File: src/rtl/spi_frame_master.sv
// Serialises one {wr, ext_addr, reg_addr, wdata} command into a 17-bit SPI frame on sclk,
// captures read data from miso and returns a single-cycle response with error status.
module spi_frame_master #(
    parameter int unsigned CS_GAP     = 1,
    parameter bit          FUTURE_BIT = 1'b0
) (
    input  logic       sclk,
    input  logic       rst,
    input  logic       cmd_valid,
    output logic       cmd_ready,
    input  logic       cmd_wr,
    input  logic [2:0] cmd_ext_addr,
    input  logic [2:0] cmd_reg_addr,
    input  logic [7:0] cmd_wdata,
    output logic       cs,
    output logic       mosi,
    input  logic       miso,
    input  logic       miso_oe,
    output logic       rsp_valid,
    output logic [7:0] rsp_rdata,
    output logic       rsp_err,
    output logic       busy
);

    typedef enum logic [1:0] {StIdle, StShift, StGap} state_e;

    // The IDLE cycle after GAP is itself a cs-low cycle, so GAP holds CS_GAP-1 cycles.
    localparam logic [3:0] GapLast = (CS_GAP > 1) ? 4'(CS_GAP - 2) : 4'd0;

    state_e      state_q, state_d;
    logic [4:0]  cnt_q, cnt_d;
    logic [3:0]  gap_q, gap_d;
    logic [16:0] frame_q, frame_d;
    logic [7:0]  rdata_q, rdata_d;
    logic        oe_seen_q, oe_seen_d;
    logic        cs_q, cs_d;
    logic        mosi_q, mosi_d;
    logic        rsp_valid_q, rsp_valid_d;
    logic [7:0]  rsp_rdata_q, rsp_rdata_d;
    logic        rsp_err_q, rsp_err_d;

    always_comb begin
        state_d     = state_q;
        cnt_d       = cnt_q;
        gap_d       = gap_q;
        frame_d     = frame_q;
        rdata_d     = rdata_q;
        oe_seen_d   = oe_seen_q;
        cs_d        = cs_q;
        mosi_d      = mosi_q;
        rsp_valid_d = 1'b0;
        rsp_rdata_d = rsp_rdata_q;
        rsp_err_d   = rsp_err_q;

        unique case (state_q)
            StIdle: begin
                if (cmd_valid) begin
                    frame_d   = {1'b0, cmd_wdata, cmd_reg_addr, FUTURE_BIT, cmd_ext_addr, cmd_wr};
                    cs_d      = 1'b1;
                    mosi_d    = cmd_wr;
                    cnt_d     = 5'd0;
                    oe_seen_d = 1'b0;
                    state_d   = StShift;
                end
            end
            StShift: begin
                // Data phase: the edges after bits 9..16 have been driven.
                if (cnt_q >= 5'd9) begin
                    oe_seen_d = oe_seen_q | miso_oe;
                    if (!frame_q[0]) begin
                        rdata_d = {miso, rdata_q[7:1]};
                    end
                end
                if (cnt_q == 5'd16) begin
                    cs_d        = 1'b0;
                    mosi_d      = 1'b0;
                    rsp_valid_d = 1'b1;
                    rsp_err_d   = !oe_seen_d;
                    rsp_rdata_d = (frame_q[0] || !oe_seen_d) ? 8'h00 : rdata_d;
                    gap_d       = 4'd0;
                    state_d     = (CS_GAP > 1) ? StGap : StIdle;
                end else begin
                    cnt_d  = cnt_q + 5'd1;
                    mosi_d = frame_q[cnt_q + 5'd1];
                end
            end
            StGap: begin
                if (gap_q == GapLast) begin
                    state_d = StIdle;
                end else begin
                    gap_d = gap_q + 4'd1;
                end
            end
            default: state_d = StIdle;
        endcase
    end

    always_ff @(posedge sclk) begin
        if (rst) begin
            state_q     <= StIdle;
            cnt_q       <= 5'd0;
            gap_q       <= 4'd0;
            frame_q     <= 17'd0;
            rdata_q     <= 8'h00;
            oe_seen_q   <= 1'b0;
            cs_q        <= 1'b0;
            mosi_q      <= 1'b0;
            rsp_valid_q <= 1'b0;
            rsp_rdata_q <= 8'h00;
            rsp_err_q   <= 1'b0;
        end else begin
            state_q     <= state_d;
            cnt_q       <= cnt_d;
            gap_q       <= gap_d;
            frame_q     <= frame_d;
            rdata_q     <= rdata_d;
            oe_seen_q   <= oe_seen_d;
            cs_q        <= cs_d;
            mosi_q      <= mosi_d;
            rsp_valid_q <= rsp_valid_d;
            rsp_rdata_q <= rsp_rdata_d;
            rsp_err_q   <= rsp_err_d;
        end
    end

    assign cmd_ready = (state_q == StIdle);
    assign busy      = (state_q != StIdle);
    assign cs        = cs_q;
    assign mosi      = mosi_q;
    assign rsp_valid = rsp_valid_q;
    assign rsp_rdata = rsp_rdata_q;
    assign rsp_err   = rsp_err_q;

endmodule

File: config.mk
export PLATFORM = ihp-sg13g2
export DESIGN_NAME = spi_frame_master
export DESIGN_NICKNAME = d
export VERILOG_FILES = /design/src/rtl/spi_frame_master.sv
export SDC_FILE = /design/constraint.sdc
export NUM_CORES = 1
export LEC_CHECK = 0
export BUFFER_PORTS_ARGS = -buffer_cell sg13g2_buf_2
export CAP_MARGIN = 15
export CELL_PAD_IN_SITES_DETAIL_PLACEMENT = 0
export CELL_PAD_IN_SITES_GLOBAL_PLACEMENT = 1
export CORE_ASPECT_RATIO = 0.7
export CORE_UTILIZATION = 41
export DETAILED_ROUTE_END_ITERATION = 8
export PLACE_DENSITY = 0.82
export SYNTH_ARGS = -nofsm -noshare
export SYNTH_HDL_FRONTEND = slang
export SYNTH_SLANG_ARGS = --single-unit
File: constraint.sdc
create_clock -name sclk -period 1.1 [get_ports sclk]
set_input_delay 0.11 -clock sclk [delete_from_list [all_inputs] [get_ports sclk]]
set_output_delay 0.11 -clock sclk [all_outputs]
set_load 0.01 [all_outputs]
* Word level (Yosys, flattened, before mapping)
Cells that the tools add are included.
** Storage, ports and cells
- Memories kept :: 0
- Logic and storage cells :: 66
- Register bits after elaboration :: 47
- Latch bits :: 0
- Memory bits (read-only) :: 0
- Memory bits (writable) :: 0
- Input port bits :: 20
- Output and inout port bits :: 14
** Operators by class
- Add/subtract/negate cells :: 2
- Muxes and demuxes :: 26
- Shifts and indexed selects :: 0
- Magnitude comparators :: 2
- Multiply operators :: 0
- Reductions and logical operators :: 15
- Div/mod/pow operators :: 0
- Eq/ne operators :: 8
- Bitwise operators :: 2
** Operators by type and width (count)
- 8-bit 2-to-1 mux :: 3
- 3-bit AND reduction :: 4
- 5-bit 2-to-1 mux :: 2
- 2-bit inequality test, second input constant :: 5
- 5-bit one-hot mux with 2 select lines :: 1
- 1-bit 2-to-1 mux :: 9
- 4-bit 2-to-1 mux :: 2
- 4-bit one-hot mux with 2 select lines :: 1
- 5-bit by 6-bit < comparator with 1-bit output, second input constant :: 1
- 2-bit 2-to-1 mux :: 3
- 1-bit one-hot mux with 2 select lines :: 3
- 2-bit one-hot mux with 3 select lines :: 1
- 2-bit AND reduction :: 3
- 2-bit nonzero test :: 3
- 5-bit by 1-bit adder with 5-bit output, second input constant :: 1
- 1-bit binary-select mux with 5-bit select :: 1
- 5-bit == test, second input constant :: 1
- 5-bit by 4-bit >= comparator with 1-bit output, second input constant :: 1
- 4-bit by 1-bit adder with 4-bit output, second input constant :: 1
- 4-bit logical NOT :: 1
- 2-bit by 1-bit == test with 1-bit output, second input constant :: 1
- 2-bit == test, second input constant :: 1
- 2-bit logical NOT :: 1
- 2-bit OR reduction :: 1
- other kinds (4) :: 4

* Logic depth before layout (Yosys ltp)
- Depth in word-level cells :: 6
- Depth in mapped cells :: 8
- Depth with buffers taken out :: 5

* Worst setup path before layout
OpenSTA, ideal clock, no wires.
- Path kind :: register to register
- Start :: register cnt_q[1]
- End :: register rdata_q[7]
- Arrival :: 0.991 ns
- Required time :: 0.974 ns
- Buffers on the path :: 3
- Library setup time :: 0.126 ns
- Slack :: -0.017 ns
- Clock period less this slack :: 1.117 ns
- Cell stages (with the launch flop) :: 9
- Cells stage by stage :: dfrbpq_1 > buf_8 > nor4_2 > nor3_2 > and2_1 > buf_8 > buf_16 > nand2b_1 > a21oi_1
** On the way
- Word-level cells in the longest chain between the ends :: 2
** Ends and longest elaborated chain
- start, declared :: RTL line 31 : logic [4:0] cnt_q, cnt_d;
- start signal, assigned :: RTL line 113 : cnt_q <= cnt_d;
- 5-bit by 4-bit >= comparator with 1-bit output :: RTL line 68 : if (cnt_q >= 5'd9) begin
- 8-bit 2-to-1 mux :: RTL line 68
- end signal, assigned :: RTL line 116 : rdata_q <= rdata_d;
- end, declared :: RTL line 34 : logic [7:0] rdata_q, rdata_d;
No other way between the ends.
A chain may end at the register's enable or synchronous reset.

* Worst setup path in the final report
- Start :: register cnt_q[1]
- End :: register mosi_q, in the netlist mosi
** On the way
- Word-level cells in the longest chain between the ends :: 5
- Elaborated cells on any way between the ends :: 6
- Those cells by class :: add/sub: 1; eq/ne: 1; mux: 4
** Ends and longest elaborated chain
- 5-bit by 1-bit adder with 5-bit output :: RTL line 84 : mosi_d = frame_q[cnt_q + 5'd1];
- 1-bit binary-select mux with 5-bit select :: RTL line 84
- 1-bit 2-to-1 mux (implied by the code) :: RTL line 84
- 1-bit 2-to-1 mux * :: RTL line 74 : if (cnt_q == 5'd16) begin
- 1-bit one-hot mux with 2 select lines * :: RTL line 55 : unique case (state_q)
- end signal, assigned :: RTL line 119 : mosi_q <= mosi_d;
- end, declared :: RTL line 37 : logic mosi_q, mosi_d;
Mark *: on every way between the ends. The rest lies on a longest branch, timed or not. The select of a mux whose other input is x is not followed.

==> impl_metrics.yaml <==
timing:
  period_needed_ps: 1041
  drv_fanout: 0
  finalClockSkew_ps: 2.225
  setup_tns_ps: 0
  holdWs_ps: 38.78
  finalHoldViolCount: 0
  period_share_pct: 94.65
  max_freq_mhz: 960.4
  slew_headroom_pct: 90.36
  final_max_slew_viol_count: 0
  setup_viol: 0
  tightest_slew_ps: 241.8
power_and_ir_drop:
  p_leak_uw: 0.2902
  ir_drop_uv: 10560
  p_per_area_nw_per_um2: 611.0
  power.total_uw: 2928
die:
  die_w_microns: 150.7
  rows: 21
  coreArea_sq_um: 9145
  ios: 34
  die_h_microns: 116.0
  dieArea_sq_um: 17470
  nWellTaps: 0
  initial_utilization_pct: 41.98
final_layout:
  fill_cells: 544
  final_area_sq_um: 4792
  synthToLayoutAreaGrowth_pct: 24.81
  register_area_sq_um: 2016
  fin_nets: 352
  multi_input_area_sq_um: 1618
  n_antenna_cell: 0
  drive_gt1_share_pct: 21.66
synth:
  synth.distinct_cells: 28
  syn_inst: 228
  synth_most_common_cell: "nand2_1"
  synthTopCellsByArea: "dfrbpq_1, nand2_1, a21oi_1"
  synth_area_leader_cell: "dfrbpq_1"
  ys_top_cells_by_count: "nand2_1, dfrbpq_1, a21oi_1, nor2_1"
  yosys_warnings: 1
  syn-cell-area_sq_um: 3839
  seq_area_frac_synth_pct: 52.32
  synth-seq-cells: 41
  avgSynthCellArea_sq_um: 16.84
  synthFlopType: "dfrbpq_1"
  synth_top_area_share_pct: 52.32
placement:
  dp_hpwl_microns: 5286
  dpl_cell_area_sq_um: 4512
  port_buffers: 33
  gp_congestion: 0.4840
cts:
  clkTransAtPathRegs_ps: 40
  clkLatencyLatePin_ps: 230
  cts-root-buf: "buf_4"
  cts_buffer_depth: 2
  htree_levels: 3
  cts_tree: "done"
  cts_made_buffers: 9
  clock_sinks: 41
worst_hold_path:
  worstHoldPathType: "primary input to register"
routing:
  first_iter_violations: 94
  routedWlPerCell_microns: 20.24
  postRouteAntennaNets: 0
  viasPerCell: 5.166
  drc: 0
  dr.pass1.iters: 4
  vias: 1741
  wirelength_microns: 6821
worst_setup_path:
  critPathKind: "register to register"
  cp_cell_sequence: "buf_8 > buf_2 > mux2_1 > nand3_1 > nand2_2 > nor4_2 > nor4_1"
  cp-end-kind: "register"
  path_max_fanout: 7
  cp_data_arrival_time_ps: 1160
  slowest_delay_ps: 230
  cpMaxStageDelayCell: "dfrbpq_2"
  cp-start-kind: "register"
  cp.required_ps: 1220
status:
  status: "finished, final reports clean"
job:
  drv_cap: 0
global_routing:
  grt_pass1_wl_microns: 11190
  overflow: 0
  grt_max_degree: 9
  grt_usage_pct: 5.727
  grt_pass1_vias: 1867
  antenna_found_initial: 0
==> what timing repair did <==
item                       4_1_cts  5_1_grt
setup endpoints to repair        8        9
pin swaps                        1        6
hold buffers                     0        0
resized for setup                2       13
setup buffers                    1        4
==> layer usage <==
layer,GRT usage (%),part of all wire (%),routed length [microns]
Metal2,13.41,51,3498
Metal3,9.803,47,3218
Metal4,0,1.5,104
Metal5,0,0,0
==> final timing paths <==
path	start	endpoint	slack [ps]	cells past startpoint
setup reg to reg	cnt_q[1]$_SDFFE_PP0P_	mosi$_SDFFE_PP0P_	60	7
hold reg to reg	frame_q[13]$_SDFFE_PP0P_	frame_q[13]$_SDFFE_PP0P_	300	2
setup / recovery	cnt_q[1]$_SDFFE_PP0P_	mosi$_SDFFE_PP0P_	60	7
hold / removal	cmd_wdata[7]	frame_q[15]$_SDFFE_PP0P_	40	3
==> critical path, delay by kind of cell, from the launching register on <==
family | cells | cell delay (ps)
simple gates | 4 | 350
flops | 1 | 230
buf+inv | 2 | 190
mux | 1 | 160
==> sequential cells by signal, indices dropped and copies added (netlist names), 5 cells and up <==
signal,count
cnt_q,5
rsp_rdata,8
frame_q,15
rdata_q,8
==> report_power, final <==
part,internal (uW),switching (uW)
logic,83.5,103
registers,2060,15.5
clock network,319,348
==> per-stage QoR <==
step	setup WS, ps	util (%)	instances
final	58.80	52.40	337
after global routing	-11.54	52.40	337
after CTS	0.1005	51.59	333
after detailed placement	-56.67	49.35	316
after global placement	-39.38	49.35	316
after floorplan	3.095	-	268
==> cells by family after synthesis <==
kind of cell    synth area share [%]
flops                          52.32
mux                            6.144
other cells                   0.1891
compound gates                 11.95
buf+inv                        6.144
xor+xnor                       1.134
simple gates                   22.12
==> area by class of cell <==
| cell class | count | area share (%) |
|---|---|---|
| Timing Repair Buffer | 71 | 14.09 |
| Multi-Input combinational cell | 165 | 33.78 |
| Tie cell | 41 | 6.210 |
| Inverter | 3 | 0.3408 |
| Clock buffer | 9 | 2.726 |
| Sequential cell | 41 | 42.07 |
| Clock inverter | 7 | 0.7952 |
==> cell usage in the layout (no fill, tap or decap) <==
cell,netlist,layout
a21oi_1,31,30
a21oi_2,0,1
a221oi_1,3,3
a22oi_1,9,9
and2_1,2,2
and4_1,1,1
buf_1,13,21
buf_2,1,44
buf_4,0,11
buf_8,3,4
dfrbpq_1,41,37
dfrbpq_2,0,4
inv_1,3,10
mux2_1,13,13
nand2_1,46,44
nand2_2,1,3
nand2b_1,10,10
nand3_1,6,6
nand4_1,2,2
nor2_1,21,19
nor2_2,0,2
nor2b_1,6,6
nor3_1,1,1
nor3_2,2,2
nor4_1,2,1
nor4_2,1,2
o21ai_1,4,4
or3_1,1,1
tiehi,1,41
xnor2_1,2,2
xor2_1,1,1
No activity file was read; power rests on OpenSTA's default activity.
